`config.mk`:
```
export PLATFORM = ihp-sg13g2
export DESIGN_NAME = iqmap_multi_flat
export DESIGN_NICKNAME = d
export VERILOG_FILES = /design/src/rtl/iqmap_pkg.sv /design/src/rtl/iqmap_if.sv /design/src/rtl/iqmap_lut.sv /design/src/rtl/iqmap_multi.sv /design/src/flat_wrapper.sv
export SDC_FILE = /design/constraint.sdc
export NUM_CORES = 1
export LEC_CHECK = 0
export ABC_CLOCK_PERIOD_IN_PS = 1300
export BUFFER_PORTS_ARGS = -buffer_cell sg13g2_buf_2
export CAP_MARGIN = 20
export CORE_MARGIN = 35
export CORE_UTILIZATION = 52
export DETAILED_ROUTE_END_ITERATION = 6
export PLACE_DENSITY = 0.77
export SYNTH_ARGS = -nofsm -noshare
export SYNTH_HDL_FRONTEND = slang
export SYNTH_SLANG_ARGS = --single-unit
```
`constraint.sdc`:
```
create_clock -name CLK -period 1.3 [get_ports CLK]
set_input_delay 0.13 -clock CLK [delete_from_list [all_inputs] [get_ports CLK]]
set_output_delay 0.13 -clock CLK [all_outputs]
set_load 0.02 [all_outputs]
```
`src/rtl/iqmap_pkg.sv`:
```
// iqmap_pkg: shared definitions for the multi-mode I/Q mapper.
//   mode_e   - modulation mode encodings (reserved code maps like BPSK)
//   state_e  - word-fetch FSM states
//   DEF_*    - default widths and constellation amplitudes
//   bps()    - bits per symbol for a given mode
package iqmap_pkg;

  typedef enum logic [1:0] {
    MODE_BPSK  = 2'd0,
    MODE_QPSK  = 2'd1,
    MODE_QAM16 = 2'd2,
    MODE_RSVD  = 2'd3
  } mode_e;

  typedef enum logic [1:0] {
    ST_IDLE = 2'd0,
    ST_LOAD = 2'd1,
    ST_RUN  = 2'd2
  } state_e;

  localparam int DEF_WORD_W    = 128;
  localparam int DEF_OUT_W     = 11;
  localparam int DEF_AMP_BPSK  = 512;
  localparam int DEF_AMP_QPSK  = 362;
  localparam int DEF_AMP_QAM16 = 162;

  function automatic logic [2:0] bps(input mode_e m);
    case (m)
      MODE_QPSK:  return 3'd2;
      MODE_QAM16: return 3'd4;
      default:    return 3'd1;
    endcase
  endfunction

endpackage

```
`src/rtl/iqmap_if.sv`:
```
// iqmap_if: reader handshake plus symbol/bit output bus of the mapper.
//   valid_i, reader_data : upstream word source -> mapper
//   reader_en            : mapper -> upstream one-cycle word request
//   xr, xi, valid_o      : signed I/Q symbol and its strobe
//   raw, valid_raw       : serialised bit and its strobe
// The mapper connects to the slave modport; the environment uses master.
interface iqmap_if
  import iqmap_pkg::*;
#(
  parameter int WORD_W = DEF_WORD_W,
  parameter int OUT_W  = DEF_OUT_W
);
  logic                     valid_i;
  logic                     reader_en;
  logic        [WORD_W-1:0] reader_data;
  logic signed [OUT_W-1:0]  xr;
  logic signed [OUT_W-1:0]  xi;
  logic                     valid_o;
  logic                     raw;
  logic                     valid_raw;

  modport master (
    output valid_i, reader_data,
    input  reader_en, xr, xi, valid_o, raw, valid_raw
  );

  modport slave (
    input  valid_i, reader_data,
    output reader_en, xr, xi, valid_o, raw, valid_raw
  );
endinterface

```
`src/rtl/iqmap_lut.sv`:
```
// iqmap_lut: combinational constellation lookup.
//   mode  in  - modulation mode
//   sym   in  - accumulated symbol bits, bit0 = first serialised bit
//   xr/xi out - signed I/Q levels
// All levels are elaboration-time constants, so the datapath is a pure mux.
module iqmap_lut
  import iqmap_pkg::*;
#(
  parameter int OUT_W     = DEF_OUT_W,
  parameter int AMP_BPSK  = DEF_AMP_BPSK,
  parameter int AMP_QPSK  = DEF_AMP_QPSK,
  parameter int AMP_QAM16 = DEF_AMP_QAM16
) (
  input  mode_e                   mode,
  input  logic [3:0]              sym,
  output logic signed [OUT_W-1:0] xr,
  output logic signed [OUT_W-1:0] xi
);
  localparam int MAX_POS = (2 ** (OUT_W - 1)) - 1;

  if (AMP_BPSK > MAX_POS || AMP_QPSK > MAX_POS || 3 * AMP_QAM16 > MAX_POS) begin : g_amp_chk
    $error("iqmap_lut: amplitude does not fit OUT_W");
  end

  localparam logic signed [OUT_W-1:0] BP_P  = OUT_W'(AMP_BPSK);
  localparam logic signed [OUT_W-1:0] BP_N  = OUT_W'(-AMP_BPSK);
  localparam logic signed [OUT_W-1:0] QP_P  = OUT_W'(AMP_QPSK);
  localparam logic signed [OUT_W-1:0] QP_N  = OUT_W'(-AMP_QPSK);
  localparam logic signed [OUT_W-1:0] Q1_P  = OUT_W'(AMP_QAM16);
  localparam logic signed [OUT_W-1:0] Q1_N  = OUT_W'(-AMP_QAM16);
  localparam logic signed [OUT_W-1:0] Q3_P  = OUT_W'(3 * AMP_QAM16);
  localparam logic signed [OUT_W-1:0] Q3_N  = OUT_W'(-3 * AMP_QAM16);

  // One 16QAM axis: pos selects sign, inner selects the 1x level over 3x.
  function automatic logic signed [OUT_W-1:0] qam_axis(input logic pos, input logic inner);
    case ({pos, inner})
      2'b11:   return Q1_P;
      2'b10:   return Q3_P;
      2'b01:   return Q1_N;
      default: return Q3_N;
    endcase
  endfunction

  always_comb begin
    xr = '0;
    xi = '0;
    case (mode)
      MODE_QPSK: begin
        xr = sym[0] ? QP_P : QP_N;
        xi = sym[1] ? QP_P : QP_N;
      end
      MODE_QAM16: begin
        xr = qam_axis(sym[0], sym[2]);
        xi = qam_axis(sym[1], sym[3]);
      end
      default: begin
        xr = sym[0] ? BP_P : BP_N;
        xi = '0;
      end
    endcase
  end
endmodule

```
`src/rtl/iqmap_multi.sv`:
```
// iqmap_multi: BPSK/QPSK/16QAM mapper fed by a word reader.
//   CLK   in - clock
//   RST   in - asynchronous active-low reset
//   ce    in - clock enable; low freezes all state and masks strobes
//   mode  in - modulation, sampled at each word load
//   bus      - iqmap_if.slave: valid_i/reader_data/reader_en handshake,
//              xr/xi/valid_o symbol output, raw/valid_raw bit output
// Words are serialised LSB-first. A shadow word is prefetched three bits
// before the end of the current word so the stream stays gapless.
// The upstream reader is assumed to hold reader_data while ce is low.
module iqmap_multi
  import iqmap_pkg::*;
#(
  parameter int WORD_W    = DEF_WORD_W,
  parameter int OUT_W     = DEF_OUT_W,
  parameter int AMP_BPSK  = DEF_AMP_BPSK,
  parameter int AMP_QPSK  = DEF_AMP_QPSK,
  parameter int AMP_QAM16 = DEF_AMP_QAM16
) (
  input  logic       CLK,
  input  logic       RST,
  input  logic       ce,
  input  logic [1:0] mode,
  iqmap_if.slave     bus
);
  localparam int CNT_W = $clog2(WORD_W + 1);

  if (WORD_W % 4 != 0 || WORD_W < 4) begin : g_word_w_chk
    $error("iqmap_multi: WORD_W must be a non-zero multiple of 4");
  end

  state_e                  state_q, state_d;
  logic       [WORD_W-1:0] shift_q, shadow_q;
  logic                    shadow_full_q, fetch_pend_q;
  logic       [CNT_W-1:0]  bits_left_q;
  mode_e                   mode_q;
  logic       [3:0]        sym_q;
  logic       [1:0]        sym_cnt_q;

  logic       [WORD_W-1:0] word_p0;
  logic       [CNT_W-1:0]  left_p0;
  mode_e                   mode_p0;
  logic       [1:0]        cnt_p0;
  logic       [3:0]        sym_p0;
  logic                    bit_p0, emit_p0, last_p0, req;
  logic signed [OUT_W-1:0] lut_xr, lut_xi;

  logic                    raw_p1, vld_raw_p1, vld_o_p1;
  logic signed [OUT_W-1:0] xr_p1, xi_p1;

  // Stage p0: pick the bit source (fresh reader word in LOAD, shift register
  // in RUN) and fold the bit into the symbol being built.
  always_comb begin
    state_d = state_q;
    word_p0 = shift_q;
    left_p0 = bits_left_q;
    mode_p0 = mode_q;
    cnt_p0  = sym_cnt_q;
    emit_p0 = 1'b0;
    req     = 1'b0;
    case (state_q)
      ST_IDLE: begin
        if (bus.valid_i) begin
          req     = 1'b1;
          state_d = ST_LOAD;
        end
      end
      ST_LOAD: begin
        word_p0 = bus.reader_data;
        left_p0 = CNT_W'(WORD_W);
        mode_p0 = mode_e'(mode);
        cnt_p0  = 2'd0;
        emit_p0 = 1'b1;
        state_d = ST_RUN;
      end
      ST_RUN: begin
        emit_p0 = 1'b1;
        // Only one request in flight: shadow empty and nothing pending.
        if (bits_left_q == CNT_W'(3) && bus.valid_i && !shadow_full_q && !fetch_pend_q)
          req = 1'b1;
        if (bits_left_q == CNT_W'(1) && !shadow_full_q)
          state_d = ST_IDLE;
      end
      default: state_d = ST_IDLE;
    endcase

    bit_p0         = word_p0[0];
    sym_p0         = (cnt_p0 == 2'd0) ? 4'b0000 : sym_q;
    sym_p0[cnt_p0] = bit_p0;
    last_p0        = ({1'b0, cnt_p0} == (bps(mode_p0) - 3'd1));
  end

  iqmap_lut #(
    .OUT_W     (OUT_W),
    .AMP_BPSK  (AMP_BPSK),
    .AMP_QPSK  (AMP_QPSK),
    .AMP_QAM16 (AMP_QAM16)
  ) u_lut (
    .mode (mode_p0),
    .sym  (sym_p0),
    .xr   (lut_xr),
    .xi   (lut_xi)
  );

  // Stage p1: state update and registered outputs.
  always_ff @(posedge CLK or negedge RST) begin
    if (!RST) begin
      state_q       <= ST_IDLE;
      shift_q       <= '0;
      shadow_q      <= '0;
      shadow_full_q <= 1'b0;
      fetch_pend_q  <= 1'b0;
      bits_left_q   <= '0;
      mode_q        <= MODE_BPSK;
      sym_q         <= '0;
      sym_cnt_q     <= '0;
      raw_p1        <= 1'b0;
      vld_raw_p1    <= 1'b0;
      vld_o_p1      <= 1'b0;
      xr_p1         <= '0;
      xi_p1         <= '0;
    end else if (ce) begin
      state_q    <= state_d;
      vld_raw_p1 <= emit_p0;
      vld_o_p1   <= emit_p0 && last_p0;

      if (req && state_q == ST_RUN)
        fetch_pend_q <= 1'b1;
      if (fetch_pend_q) begin
        shadow_q      <= bus.reader_data;
        shadow_full_q <= 1'b1;
        fetch_pend_q  <= 1'b0;
      end

      if (emit_p0) begin
        raw_p1 <= bit_p0;
        sym_q  <= sym_p0;
        if (last_p0) begin
          xr_p1     <= lut_xr;
          xi_p1     <= lut_xi;
          sym_cnt_q <= 2'd0;
        end else begin
          sym_cnt_q <= cnt_p0 + 2'd1;
        end
        if (left_p0 == CNT_W'(1) && shadow_full_q) begin
          // Hand over to the prefetched word without a bubble.
          shift_q       <= shadow_q;
          bits_left_q   <= CNT_W'(WORD_W);
          mode_q        <= mode_e'(mode);
          shadow_full_q <= 1'b0;
          sym_cnt_q     <= 2'd0;
        end else begin
          shift_q     <= word_p0 >> 1;
          bits_left_q <= left_p0 - CNT_W'(1);
          mode_q      <= mode_p0;
        end
      end
    end
  end

  // Strobes are masked while frozen; the held registers re-present the
  // pending strobe once on the first enabled cycle.
  assign bus.reader_en = req & ce & RST;
  assign bus.valid_raw = vld_raw_p1 & ce;
  assign bus.valid_o   = vld_o_p1 & ce;
  assign bus.raw       = raw_p1;
  assign bus.xr        = xr_p1;
  assign bus.xi        = xi_p1;
endmodule

```
`src/flat_wrapper.sv`:
```
// flat-port wrapper written by rule: the top's interface ports become plain ports
module iqmap_multi_flat import iqmap_pkg::*;
#(
  parameter int WORD_W    = DEF_WORD_W,
  parameter int OUT_W     = DEF_OUT_W,
  parameter int AMP_BPSK  = DEF_AMP_BPSK,
  parameter int AMP_QPSK  = DEF_AMP_QPSK,
  parameter int AMP_QAM16 = DEF_AMP_QAM16
)
  (CLK, RST, ce, mode, bus_valid_i, bus_reader_data, bus_reader_en, bus_xr, bus_xi, bus_valid_o, bus_raw, bus_valid_raw);
  iqmap_if #(.WORD_W(WORD_W), .OUT_W(OUT_W)) bus_i ();
  input  logic CLK;
  input  logic RST;
  input  logic ce;
  input  logic [1:0] mode;
  input wire logic [$bits(bus_i.valid_i)-1:0] bus_valid_i;
  input wire logic [$bits(bus_i.reader_data)-1:0] bus_reader_data;
  output wire logic [$bits(bus_i.reader_en)-1:0] bus_reader_en;
  output wire logic [$bits(bus_i.xr)-1:0] bus_xr;
  output wire logic [$bits(bus_i.xi)-1:0] bus_xi;
  output wire logic [$bits(bus_i.valid_o)-1:0] bus_valid_o;
  output wire logic [$bits(bus_i.raw)-1:0] bus_raw;
  output wire logic [$bits(bus_i.valid_raw)-1:0] bus_valid_raw;
  assign bus_i.valid_i = bus_valid_i;
  assign bus_i.reader_data = bus_reader_data;
  assign bus_reader_en = bus_i.reader_en;
  assign bus_xr = bus_i.xr;
  assign bus_xi = bus_i.xi;
  assign bus_valid_o = bus_i.valid_o;
  assign bus_raw = bus_i.raw;
  assign bus_valid_raw = bus_i.valid_raw;
  iqmap_multi #(.WORD_W(WORD_W), .OUT_W(OUT_W), .AMP_BPSK(AMP_BPSK), .AMP_QPSK(AMP_QPSK), .AMP_QAM16(AMP_QAM16)) u_core (.CLK(CLK), .RST(RST), .ce(ce), .mode(mode), .bus(bus_i));
endmodule
```
* Word level (Yosys, flattened, before mapping)
Cells that the tools add are included.
** Storage, ports and cells
- Register bits after elaboration :: 301
- Latch bits :: 0
- Bits in writable memories :: 0
- ROM bits :: 0
- Bits of input ports :: 134
- Output and inout bits :: 26
- Memories kept :: 0
** Cells by class
- Add/sub/neg operators :: 3
- Multiply operators :: 0
- Divide/modulo/power cells :: 0
- $lt $le $gt $ge :: 2
- Eq/ne operators :: 16
- Shift-type cells :: 0
- Multiplexer cells :: 33
- Bitwise gates (word level) :: 4
- Reduce and logical (&&, ||, !) cells :: 17
** Operators by type and width (count)
- $mux 128 :: 2
- $pmux 11 s3 :: 2
- $pmux 11 s2 :: 2
- $mux 11 :: 3
- $eq 8x1->1 const B :: 2
- $mux 8 :: 2
- $mux 2 :: 7
- $eq 2x2->1 const B :: 6
- $mux 1 :: 9
- $eq 2x1->1 const B :: 4
- $eq 8x2->1 const B :: 1
- $logic_and 1x1->1 :: 8
- $sub 8x1->8 const B :: 1
- $pmux 2 s3 :: 1
- $pmux 3 s2 :: 1
- $reduce_and 3->1 :: 2
- $and 1x1->1 :: 4
- $bwmux 4 :: 1
- $logic_not 2->1 :: 2
- $mux 4 :: 1
- $reduce_and 2->1 :: 2
- $eq 2x3->1 :: 1
- $lt 2x3->1 const B :: 1
- $sub 3x1->3 const B :: 1
- 8 further kinds :: 9

* Logic depth before layout (Yosys ltp)
Gate-level depths: netlist of the first run.
- Depth after elaboration :: 10
- Gate-level depth with buffers :: 9
- Mapped depth without buffers :: 5

* Hierarchy
A second synthesis of the first run with hierarchy kept.
** Second synthesis, totals
- Cell total of the unflattened synthesis :: 1368
- Area total of the unflattened synthesis :: 27580.5 µm²
** Modules (own cells, without submodules)
- iqmap_multi :: instances 1, cells each 1332, area each 27266.6 µm², sequential area each 14745.6 µm²
- iqmap_lut :: instances 1, cells each 36, area each 313.9 µm², sequential area each 0.0 µm²

* Least setup slack after synthesis of the first run
No wires, ideal clock.
- Path kind :: register to register
- Start :: reg u_core.state_q[1]
- End :: reg u_core.xr_p1[10], in the netlist u_core.bus.xr[10]
- Arrival :: 1.151 ns
- Setup slack :: 0.026 ns
- Stages on the path, launching flop included :: 10
- Buffers on the path :: 4
- Path through :: dfrbpq_1 > nand2b_1 > buf_4 > mux2_1 > buf_4 > or3_1 > buf_4 > a21oi_2 > buf_8 > mux2_1
** Between the ends
- Word-level cells in the longest chain between the ends :: 10
- Elaborated cells on any way between the ends :: 28
- Those cells by class :: 1 x add/sub; 2 x order compare; 8 x eq/ne; 13 x mux; 4 x reduce/logical
** RTL lines
- start, declared :: RTL line iqmap_multi.sv:32 : state_e state_q, state_d;
- start signal, assigned :: RTL line iqmap_multi.sv:123 : state_q <= state_d;
- $eq 2x1->1 :: RTL line iqmap_multi.sv:61 : case (state_q)
- $mux 2 :: RTL line iqmap_multi.sv:61
- $lt 2x3->1 (implied by the code) / $ge 2x1->1 (equally long branches) :: RTL line iqmap_multi.sv:89 : sym_p0[cnt_p0] = bit_p0;
- $logic_and 1x1->1 (implied by the code) :: RTL line iqmap_multi.sv:89
- $mux 1 (implied by the code) :: RTL line iqmap_multi.sv:89
- $demux 1 s2 :: RTL line iqmap_multi.sv:89
- $bwmux 4 :: RTL line iqmap_multi.sv:89
- $eq 2x1->1 / $eq 2x2->1 (equally long branches) :: RTL line iqmap_lut.sv:36 : case ({pos, inner})
- $pmux 11 s3 :: RTL line iqmap_lut.sv:36
- $pmux 11 s2 :: RTL line iqmap_lut.sv:47 : case (mode)
- end signal, assigned :: RTL line iqmap_multi.sv:139 : xr_p1 <= lut_xr;
- end, declared :: RTL line iqmap_multi.sv:49 : logic signed [OUT_W-1:0] xr_p1, xi_p1;
Parallel ways exist; a longest one is shown, timed or not.
A chain may end at the register's enable or synchronous reset.

* Final worst setup path of the first run
- Start :: reg u_core.bits_left_q[6]
- End :: out bus_reader_en
** Between the ends
- Word-level cells in the longest chain between the ends :: 8
** RTL lines
- start, declared :: RTL line iqmap_multi.sv:35 : logic [CNT_W-1:0] bits_left_q;
- start signal, assigned :: RTL line iqmap_multi.sv:148 : bits_left_q <= CNT_W'(WORD_W);
- start signal, assigned :: RTL line iqmap_multi.sv:154 : bits_left_q <= left_p0 - CNT_W'(1);
- $eq 8x2->1 :: RTL line iqmap_multi.sv:79 : if (bits_left_q == CNT_W'(3) && bus.valid_i && !shadow_full_q && !fetch_pend_q)
- $logic_and 1x1->1 (3 in a row) :: RTL line iqmap_multi.sv:79
- $mux 1 :: RTL line iqmap_multi.sv:79
- $pmux 1 s2 :: RTL line iqmap_multi.sv:61
- $and 1x1->1 (2 in a row) :: RTL line iqmap_multi.sv:163 : assign bus.reader_en = req & ce & RST;
- end, declared :: RTL line flat_wrapper.sv:18 : output wire logic [$bits(bus_i.reader_en)-1:0] bus_reader_en;
Every way passes these cells.

==> impl_metrics.py, run 1 <==
metrics = {
    "status": {
        "outcome": "finished with violations",
        "violations": "negative setup slack",
    },
    "floorplan": {
        "core_um2": 49300,
        "placementRows": 58,
        "die_x_um": 295,
        "die_area_um2": 87100,
        "io_pins": 160,
        "die_h_um": 295,
        "nWellTaps": 0,
        "start_util_pct": 53.5,
    },
    "route": {
        "dr.first_iter.drc_count": 402,
        "via_per_inst": 6.26,
        "firstDrtPassIters": 4,
        "drtAntennaViolNets": 0,
        "wl_per_cell_um": 32.7,
        "drc": 0,
        "via_count": 9411,
        "drt_wl_total_mm": 49.1,
    },
    "clocking": {
        "cts_sinks": 294,
        "cts_root_buffer": "buf_8",
        "h-tree-depth": 3,
        "cts_tree": "done",
        "cts.path.max_buffers": 3,
        "cts-buffers-inserted": 46,
        "insertion_delay_ns": 0.30,
        "clk_pin_slew_ns": 0.03,
    },
    "worst_hold_path": {
        "min_from": "bus_reader_data[21]",
        "holdPathEnd": "u_core.shadow_q[21]",
        "hold_depth": 2,
        "hold_path.class": "primary input to flip-flop",
    },
    "worst_setup_path": {
        "cp.required_ns": 1.17,
        "crit_type": "flip-flop to output pin",
        "r2r_end": "u_core.shift_q[15]",
        "ff2ff_path_depth": 9,
        "reg2reg_slack_ns": -0.03,
        "r2r_start": "u_core.bits_left_q[6]",
        "end_kind": "output pin",
        "arrival_ns": 1.35,
        "cp-startpoint": "u_core.bits_left_q[6]",
        "crit_fanout": 2,
        "start_kind": "flip-flop",
    },
    "yosys": {
        "synth-main-ff-cell": "dfrbpq_1",
        "ys_seq_elements": 294,
        "ys.warnings.count": 1,
        "syn_inst": 1071,
        "synth_top_area_cell": "dfrbpq_1",
        "syn_avg_cell_area_um2": 24.6,
        "yosys-top-cells-area": "dfrbpq_1, mux2_1, buf_2",
        "synth.distinct_cells": 31,
        "seq_area_frac_synth_pct": 54.7,
        "yosys.area.top_type_share_pct": 54.7,
        "synthMostInstantiatedCell": "mux2_1",
        "synth_area_um2": 26300,
        "synth_common_cells": "mux2_1, dfrbpq_1, buf_2",
    },
    "global_routing": {
        "gr-total-overflow": 0,
        "grt_max_degree": 9,
        "antenna_found_initial": 0,
        "grt_pass1_wl_mm": 72.7,
        "grt_use_total_pct": 7.07,
        "grt_pass1_vias": 10341,
    },
    "sta": {
        "setup_viol": 37,
        "slew_violations": 0,
        "rsz0062_at_grt": "true",
        "fin_ws_ns": -0.175,
        "drv_fanout": 0,
        "hold_violations": 0,
        "min_period_over_period_pct": 113,
        "worst_pin_slew_ns": 0.258,
        "maxSlewHeadroom_pct": 89.7,
        "max_freq_mhz": 678,
        "period_needed_ns": 1.48,
        "finClkSkew_ns": 0.00748,
    },
    "power": {
        "p_leak_nw": 1300,
        "peakVddDrop_uv": 10500,
        "cellPowerDensity_nw_per_um2": 958,
        "finalPower_w": 0.0324,
    },
    "flow_run": {
        "cap_viol_max_count": 0,
    },
    "placement": {
        "hpwl_mm": 36.8,
        "portBuffers": 157,
        "gp_congestion": 0.523,
        "dp_cells": 1353,
    },
    "finish": {
        "instances_no_fill": 1504,
        "antenna_cells_inserted": 0,
        "nets": 1636,
        "final-seq-area_um2": 14400,
        "multi_input_area_um2": 11000,
        "syn_to_final_growth_pct": 28.5,
        "filler_cell_count": 1993,
        "post_route_cells_drive_above_1_share_pct": 22.4,
    },
}
[per-stage QoR]
stage / TNS, ns / instance area, um2 / setup WS [ns] / hold WS (ns) / utilization (%)
global route: -11.03 / 33900 / -0.345 / -0.00397 / 68.7
floorplan: 0 / 26400 / 0.0256 / 0.227 / -
CTS: -1.64 / 32200 / -0.221 / 0.00146 / 65.3
global placement: -1.25 / 29700 / -0.0583 / 0.277 / 60.3
finish: -0.429 / 33900 / -0.175 / 0.0307 / 68.7
detailed placement: -2.13 / 29700 / -0.0675 / 0.290 / 60.3
[logic make-up after synthesis]
family,share of synthesized area (%)
AO/OA/AOI/OAI,2.44
buffers and inverters,3.62
flip-flops,54.7
multiplexers,36.3
other,0.0275
AND/OR/NAND/NOR,2.95
[repair_timing]
action | CTS | global route
pin swaps | 9 | 13
setup buffers | 6 | 28
hold buffers | 19 | 50
gates resized for setup | 14 | 53
setup endpoints to repair | 120 | 147
endpoints found under the hold margin | 19 | 50
[report_power, final]
part | internal [W] | switching, W
combinational | 0.00544 | 0.00308
sequential | 0.0155 | 0.000813
clock | 0.00497 | 0.00261
total | 0.0259 | 0.00651
[sequential cells by signal, summed over array words and instances (netlist names)]
| name | flops |
|---|---|
| u_core.shadow_q | 128 |
| u_core.shift_q | 128 |
| u_core.bits_left_q | 8 |
| u_core.bus.xr | 8 |
| u_core.bus.xi | 7 |
| u_core.sym_q | 4 |
| u_core.mode_q | 2 |
| u_core.state_q | 2 |
| u_core.sym_cnt_q | 2 |
| u_core.bus.raw | 1 |
| u_core.fetch_pend_q | 1 |
| u_core.shadow_full_q | 1 |
| u_core.vld_o_p1 | 1 |
| u_core.vld_raw_p1 | 1 |
[final cells by class]
type / count / share of cell area (%)
Tie cell: 2 / 0.0429
Inverter: 19 / 0.305
Clock buffer: 49 / 5.99
Sequential cell: 294 / 42.6
Clock inverter: 1 / 0.0214
Multi-Input combinational cell: 670 / 32.6
Timing Repair Buffer: 469 / 18.5
[worst max-delay path: stages, from the launching register on]
cell      delay (ns)
dfrbpq_2        0.18
nor3_2          0.11
and4_1          0.17
nand3_1         0.13
o21ai_1         0.14
and4_2          0.21
buf_8           0.09
[layer usage]
layer | vias up | track usage (%) | wire (um)
Metal3 | 67 | 11.7 | 22000
Metal2 | 4395 | 17.1 | 26900
Metal5 | - | 0 | 0
Metal1 | 4949 | - | -
Metal4 | 0 | 0 | 307
[placed cells by master (no fill, tap or decap), types with 2 or more instances in the layout]
cell,n
inv_1,19
buf_16,66
a22oi_1,5
tielo,2
nand2_1,15
dfrbpq_2,3
dlygate4sd3_1,69
dfrbpq_1,291
nand3b_1,2
a21oi_2,3
nand3_1,10
buf_2,178
o21ai_1,25
nand2b_1,9
a21oi_1,9
mux2_1,525
buf_8,60
buf_4,13
nor4_1,2
buf_1,132
nand4_1,6
a21o_1,15
nand2_2,2
nand2b_2,2
a221oi_1,3
nor2_1,10
nor2b_1,7
and2_1,6
nor3_2,4
[how the worst max path moves through the flow]
stage,slack (ns),end
global route,-0.34,bus_reader_en
floorplan,0.03,u_core.bus.xr[10]
CTS,-0.22,bus_reader_en
finish,-0.18,bus_reader_en
global placement,-0.06,u_core.bits_left_q[2]
detailed placement,-0.07,u_core.shift_q[102]
No activity file was read; power rests on OpenSTA's default activity.
==> run 2, diff against run 1 <==
--- a/config.mk
+++ b/config.mk
@@ -11,7 +11,7 @@
 export CORE_MARGIN = 35
 export CORE_UTILIZATION = 52
 export DETAILED_ROUTE_END_ITERATION = 6
-export PLACE_DENSITY = 0.77
+export PLACE_DENSITY = 0.8
 export SYNTH_ARGS = -nofsm -noshare
 export SYNTH_HDL_FRONTEND = slang
 export SYNTH_SLANG_ARGS = --single-unit
==> run 2 against run 1 <==
Compared with the run above: the run still ends with negative setup slack unresolved; sequential power barely moved; sequential share of layout area rose by 1.2 points; total power fell by 0.45%; fmax fell by 2.3%; clock skew fell by 0.0011 ns; global-route usage rose by 0.19 points.
==> impl_metrics.py, run 2 (synthesized netlist as in run 1, its figures left out) <==
metrics = {
    "route": {
        "wl_per_cell_um": 33.7,
        "firstDrtPassIters": 4,
        "via_per_inst": 6.36,
        "drc": 0,
        "dr_wl_metal3_mm": 22.2,
        "drtAntennaViolNets": 0,
        "dr.first_iter.drc_count": 327,
        "wl_metal2_mm": 27.3,
        "drt_wl_total_mm": 49.9,
        "via_count": 9393,
        "wl_metal4_um": 370,
    },
    "floorplan": {
        "placementRows": 58,
        "start_util_pct": 53.5,
        "core_um2": 49300,
        "die_x_um": 295,
        "io_pins": 160,
        "die_h_um": 295,
        "nWellTaps": 0,
        "die_area_um2": 87100,
    },
    "clocking": {
        "cts_sinks": 294,
        "clk_pin_slew_ns": 0.03,
        "cts-buffers-inserted": 46,
        "cts_root_buffer": "buf_8",
        "cts.path.max_buffers": 3,
        "insertion_delay_ns": 0.30,
        "h-tree-depth": 3,
        "cts_tree": "done",
    },
    "flow_run": {
        "cap_viol_max_count": 0,
    },
    "global_routing": {
        "grt_use_total_pct": 7.25,
        "grt_max_degree": 9,
        "grt_pass1_vias": 10395,
        "grt_pass1_wl_mm": 74.7,
        "grtUsagemetal3_pct": 11.9,
        "metal4_usage_pct": 0,
        "grt-busiest-layer": "Metal2",
        "gr-total-overflow": 0,
        "antenna_found_initial": 0,
        "metal2_usage_pct": 17.6,
    },
    "placement": {
        "place_ws_ns": -0.291,
        "portBuffers": 157,
        "hpwl_mm": 37.5,
        "gp_congestion": 0.515,
    },
    "worst_setup_path": {
        "crit_fanout": 2,
        "cp_num_buf_inv": 2,
        "reg2reg_slack_ns": -0.01,
        "start_kind": "flip-flop",
        "end_kind": "output pin",
        "crit_top_cell": "and4_1",
        "crit_type": "flip-flop to output pin",
        "slowest_delay_ns": 0.20,
        "arrival_ns": 1.38,
        "cp.required_ns": 1.17,
        "crit_family": "simple AND/OR/NAND/NOR gates",
        "critPathSlowestCell": "and4_1",
        "cp_cell_sequence": "nor3_2 -> and4_1 -> buf_2 -> nand3_1 -> o21ai_1 -> and4_1 -> buf_8",
    },
    "sta": {
        "fin_ws_ns": -0.211,
        "worst_pin_slew_ns": 0.253,
        "setup_viol": 5,
        "min_period_over_period_pct": 116,
        "max_freq_mhz": 662,
        "fin_hold_ws_ns": 0.0344,
        "maxSlewHeadroom_pct": 89.9,
        "fin_tns_setup_ns": -0.250,
        "slew_violations": 0,
        "period_needed_ns": 1.51,
        "rsz0062_at_grt": "true",
        "drv_fanout": 0,
        "finClkSkew_ns": 0.00634,
        "hold_violations": 0,
    },
    "finish": {
        "final_common_cell": "mux2_1",
        "nets": 1610,
        "antenna_cells_inserted": 0,
        "syn_to_final_growth_pct": 24.9,
        "layout_common_cells": "mux2_1, dfrbpq_1, buf_2",
        "reg.largest.list": "u_core.shadow_q (128), u_core.shift_q (128)",
        "postLayoutCoreUtil_pct": 66.8,
        "post_route_cells_drive_above_1_share_pct": 23.4,
    },
    "power": {
        "cellPowerDensity_nw_per_um2": 982,
        "p_leak_nw": 1340,
        "peakVddDrop_uv": 13700,
    },
    "status": {
        "outcome": "finished with violations",
        "violations": "negative setup slack",
    },
    "worst_hold_path": {
        "hold_path.class": "primary input to flip-flop",
    },
}
==> run 2: report_power, final <==
| part | switching [W] | internal [W] |
|---|---|---|
| registers | 0.000849 | 0.0155 |
| clock network | 0.00265 | 0.00497 |
| logic | 0.00303 | 0.00528 |
| total | 0.00653 | 0.0258 |
==> run 2: stage by stage <==
step	power (W)	area (um2)	std cells
6_report	0.0323	32900	1478
3_5_place_dp	0.0244	29500	1357
5_1_grt	0.0335	32900	1478
2_1_floorplan	0.0221	26400	1072
3_3_place_gp	0.0241	29500	1354
4_1_cts	0.0322	32000	1428
==> run 2: path summary, 6_finish.rpt <==
path,from,endpoint,cells after the start
hold reg to reg,u_core.sym_q[1],u_core.sym_q[1],2
max in group asynchronous,RST,u_core.shadow_q[18],5
setup reg to reg,u_core.state_q[0],u_core.bus.xr[5],8
setup / recovery,u_core.bits_left_q[6],bus_reader_en,7
hold / removal,bus_reader_data[33],u_core.shadow_q[33],2
min in group asynchronous,RST,u_core.bits_left_q[2],2
==> run 2: area by class of cell <==
class                   instances  area (um2)
clock inverters                 1        7.26
repair buffers                443        5340
flip-flops and latches        294       14400
multi-input cells             670       11000
fillers                      2069       16300
tie cells                       2        14.5
inverters                      19         103
clock buffers                  49        2030
==> run 2: worst reg2reg max path, delay by kind of cell (launching register included) <==
family | cells | stage delay, ns
buf+inv | 3 | 0.30
compound gates | 2 | 0.30
simple gates | 2 | 0.28
flops | 1 | 0.18
mux | 1 | 0.14
==> run 2: repair_timing <==
action,4_1_cts,5_1_grt
setup endpoints to repair,149,133
resized for setup,18,23
hold buffers,14,48
pin swaps,4,6
setup buffers,7,3
endpoints found under the hold margin,14,48
==> run 2: per-layer routing <==
metal,up-vias,part of all wire (%)
Metal4,0,0.74
Metal5,-,0
Metal2,4420,55
Metal3,72,45
Metal1,4901,-
==> run 3, diff against run 2 <==
--- a/config.mk
+++ b/config.mk
@@ -5,13 +5,13 @@
 export SDC_FILE = /design/constraint.sdc
 export NUM_CORES = 1
 export LEC_CHECK = 0
-export ABC_CLOCK_PERIOD_IN_PS = 1300
+export ABC_CLOCK_PERIOD_IN_PS = 1400
 export BUFFER_PORTS_ARGS = -buffer_cell sg13g2_buf_2
 export CAP_MARGIN = 20
-export CORE_MARGIN = 35
+export CORE_MARGIN = 25
 export CORE_UTILIZATION = 52
 export DETAILED_ROUTE_END_ITERATION = 6
-export PLACE_DENSITY = 0.8
+export PLACE_DENSITY = 0.77
 export SYNTH_ARGS = -nofsm -noshare
 export SYNTH_HDL_FRONTEND = slang
 export SYNTH_SLANG_ARGS = --single-unit
==> constraint.sdc (replaced) <==
create_clock -name CLK -period 1.4 [get_ports CLK]
set_input_delay 0.14 -clock CLK [delete_from_list [all_inputs] [get_ports CLK]]
set_output_delay 0.14 -clock CLK [all_outputs]
set_load 0.02 [all_outputs]
==> run 3 against run 2 <==
Compared with the run above: the flow still finishes with violations (negative setup slack); first-iteration DRC count grew 29%; final area shrank 2.8%; non-clock buffer count shrank 51; global-route usage grew 0.68 points; sequential power shrank 7%; routed wire length shrank 5.7%.
==> impl_metrics.py, run 3 (synthesized netlist as in run 1, its figures left out) <==
metrics = {
    "status": {
        "outcome": "finished with violations",
        "violations": "negative setup slack",
    },
    "finish": {
        "filler_cell_count": 2237,
        "final_common_cell": "mux2_1",
        "reg.largest.list": "u_core.shadow_q (128), u_core.shift_q (128)",
        "antenna_cells_inserted": 0,
        "final_area_um2": 32000,
        "instances_no_fill": 1427,
        "postLayoutCoreUtil_pct": 63.8,
        "layout_common_cells": "mux2_1, dfrbpq_1, buf_2",
        "syn_to_final_growth_pct": 21.4,
        "nets": 1559,
        "post_route_cells_drive_above_1_share_pct": 22.6,
    },
    "route": {
        "drtAntennaViolNets": 0,
        "drt_wl_total_mm": 47.0,
        "via_per_inst": 6.46,
        "drc": 0,
        "via_count": 9214,
        "dr.first_iter.drc_count": 423,
        "wl_metal2_mm": 25.4,
        "dr_wl_metal3_mm": 21.1,
        "wl_per_cell_um": 32.9,
        "wl_metal4_um": 503,
        "routed.top_layer": "Metal5",
        "firstDrtPassIters": 4,
    },
    "sta": {
        "fin_tns_setup_ns": -0.128,
        "period_needed_ns": 1.52,
        "fin_ws_ns": -0.119,
        "hold_violations": 0,
        "maxSlewHeadroom_pct": 89.7,
        "setup_viol": 3,
        "fin_hold_ws_ns": 0.0392,
        "rsz0062_at_grt": "true",
        "slew_violations": 0,
        "min_period_over_period_pct": 109,
        "worst_pin_slew_ns": 0.259,
        "finClkSkew_ns": 0.00677,
        "drv_fanout": 0,
        "max_freq_mhz": 658,
    },
    "worst_setup_path": {
        "cp_cell_sequence": "nor3_2 -> and4_1 -> nand3_1 -> o21ai_1 -> and4_2 -> buf_8",
        "crit_type": "flip-flop to output pin",
        "crit_family": "simple AND/OR/NAND/NOR gates",
        "end_kind": "output pin",
        "arrival_ns": 1.38,
        "critPathSlowestCell": "and4_2",
        "start_kind": "flip-flop",
        "cp.required_ns": 1.26,
        "cp_num_buf_inv": 1,
        "slowest_delay_ns": 0.22,
        "crit_fanout": 2,
    },
    "clocking": {
        "cts_tree": "done",
        "cts.path.max_buffers": 3,
        "insertion_delay_ns": 0.30,
        "cts_root_buffer": "buf_8",
        "clk_pin_slew_ns": 0.03,
        "h-tree-depth": 3,
        "cts_sinks": 294,
        "cts-buffers-inserted": 46,
    },
    "floorplan": {
        "core_um2": 50100,
        "io_pins": 160,
        "start_util_pct": 52.6,
        "die_x_um": 275,
        "die_area_um2": 75700,
        "placementRows": 59,
        "nWellTaps": 0,
        "die_h_um": 275,
    },
    "placement": {
        "gp_congestion": 0.511,
        "portBuffers": 157,
        "dp_cells": 1342,
        "place_area_um2": 29000,
        "hpwl_mm": 35.7,
    },
    "global_routing": {
        "grt_pass1_vias": 10309,
        "gr-total-overflow": 0,
        "grt_use_total_pct": 7.93,
        "grt_max_degree": 9,
        "antenna_found_initial": 0,
        "grt_pass1_wl_mm": 72.2,
    },
    "power": {
        "p_leak_nw": 1420,
        "cellPowerDensity_nw_per_um2": 925,
        "peakVddDrop_uv": 14200,
    },
    "worst_hold_path": {
        "hold_path.class": "primary input to flip-flop",
    },
    "flow_run": {
        "cap_viol_max_count": 0,
    },
}
run 3: cell types whose count changed in the layout (fill, tap and decap cells not counted), moves of 2 or more:
cell,change
a21oi_2,-2
buf_4,-14
buf_8,-16
dlygate4sd3_1,-49
buf_1,+25
buf_16,+7
buf_2,-4
dfrbpq_1,-4
dfrbpq_2,+4
a21oi_1,+2
run 3: where the power goes:
part	switching, W	internal [W]
clock network	0.00245	0.00461
logic	0.00271	0.00462
registers	0.000786	0.0144
run 3: final timing paths:
path	from	to	slack [ns]	depth (start not counted)
worst max-delay path	u_core.bits_left_q[7]	bus_reader_en	-0.12	6
worst min-delay path	bus_reader_data[53]	u_core.shadow_q[53]	0.04	2
max in group asynchronous	RST	u_core.shadow_q[17]	0.45	5
worst min register to register	u_core.sym_q[0]	u_core.sym_q[0]	0.29	2
worst max register to register	u_core.bits_left_q[7]	u_core.shift_q[89]	-0.01	9
min in group asynchronous	RST	u_core.shift_q[126]	0.26	2
run 3: repair_timing:
item | in CTS | in global routing
resized for setup | 10 | 56
hold buffers | 0 | 13
endpoints found under the setup margin | 19 | 142
endpoints found under the hold margin | 0 | 13
setup buffers | 2 | 21
pin swaps | 3 | 1
run 3: area by class of cell:
class | count | area, um2 | area share, %
Sequential cell | 294 | 14400 | 45.1
Multi-Input combinational cell | 670 | 11000 | 34.4
Timing Repair Buffer | 392 | 4420 | 13.8
Clock buffer | 49 | 2030 | 6.34
Inverter | 19 | 103 | 0.323
Tie cell | 2 | 14.5 | 0.0454
Clock inverter | 1 | 7.26 | 0.0227
run 3: worst reg2reg max path, stage by stage (launching register included):
cell      delay [ns]
dfrbpq_2        0.18
nor3_2          0.13
and4_1          0.19
buf_2           0.09
nand2_2         0.13
buf_8           0.15
buf_16          0.09
buf_1           0.08
mux2_1          0.13
mux2_1          0.11
run 3: layer usage:
metal   global-route usage, %  up-vias
Metal2                   19.5     4296
Metal3                   12.9      100
Metal4                      0        6
Metal1                      -     4812
Metal5                      0        -
run 3: per-stage QoR:
step           power (W)  setup slack, ns
2_1_floorplan     0.0205            0.126
3_3_place_gp      0.0222           0.0386
3_5_place_dp      0.0224          -0.0234
4_1_cts           0.0295           -0.108
5_1_grt           0.0307           -0.191
6_report          0.0296           -0.119
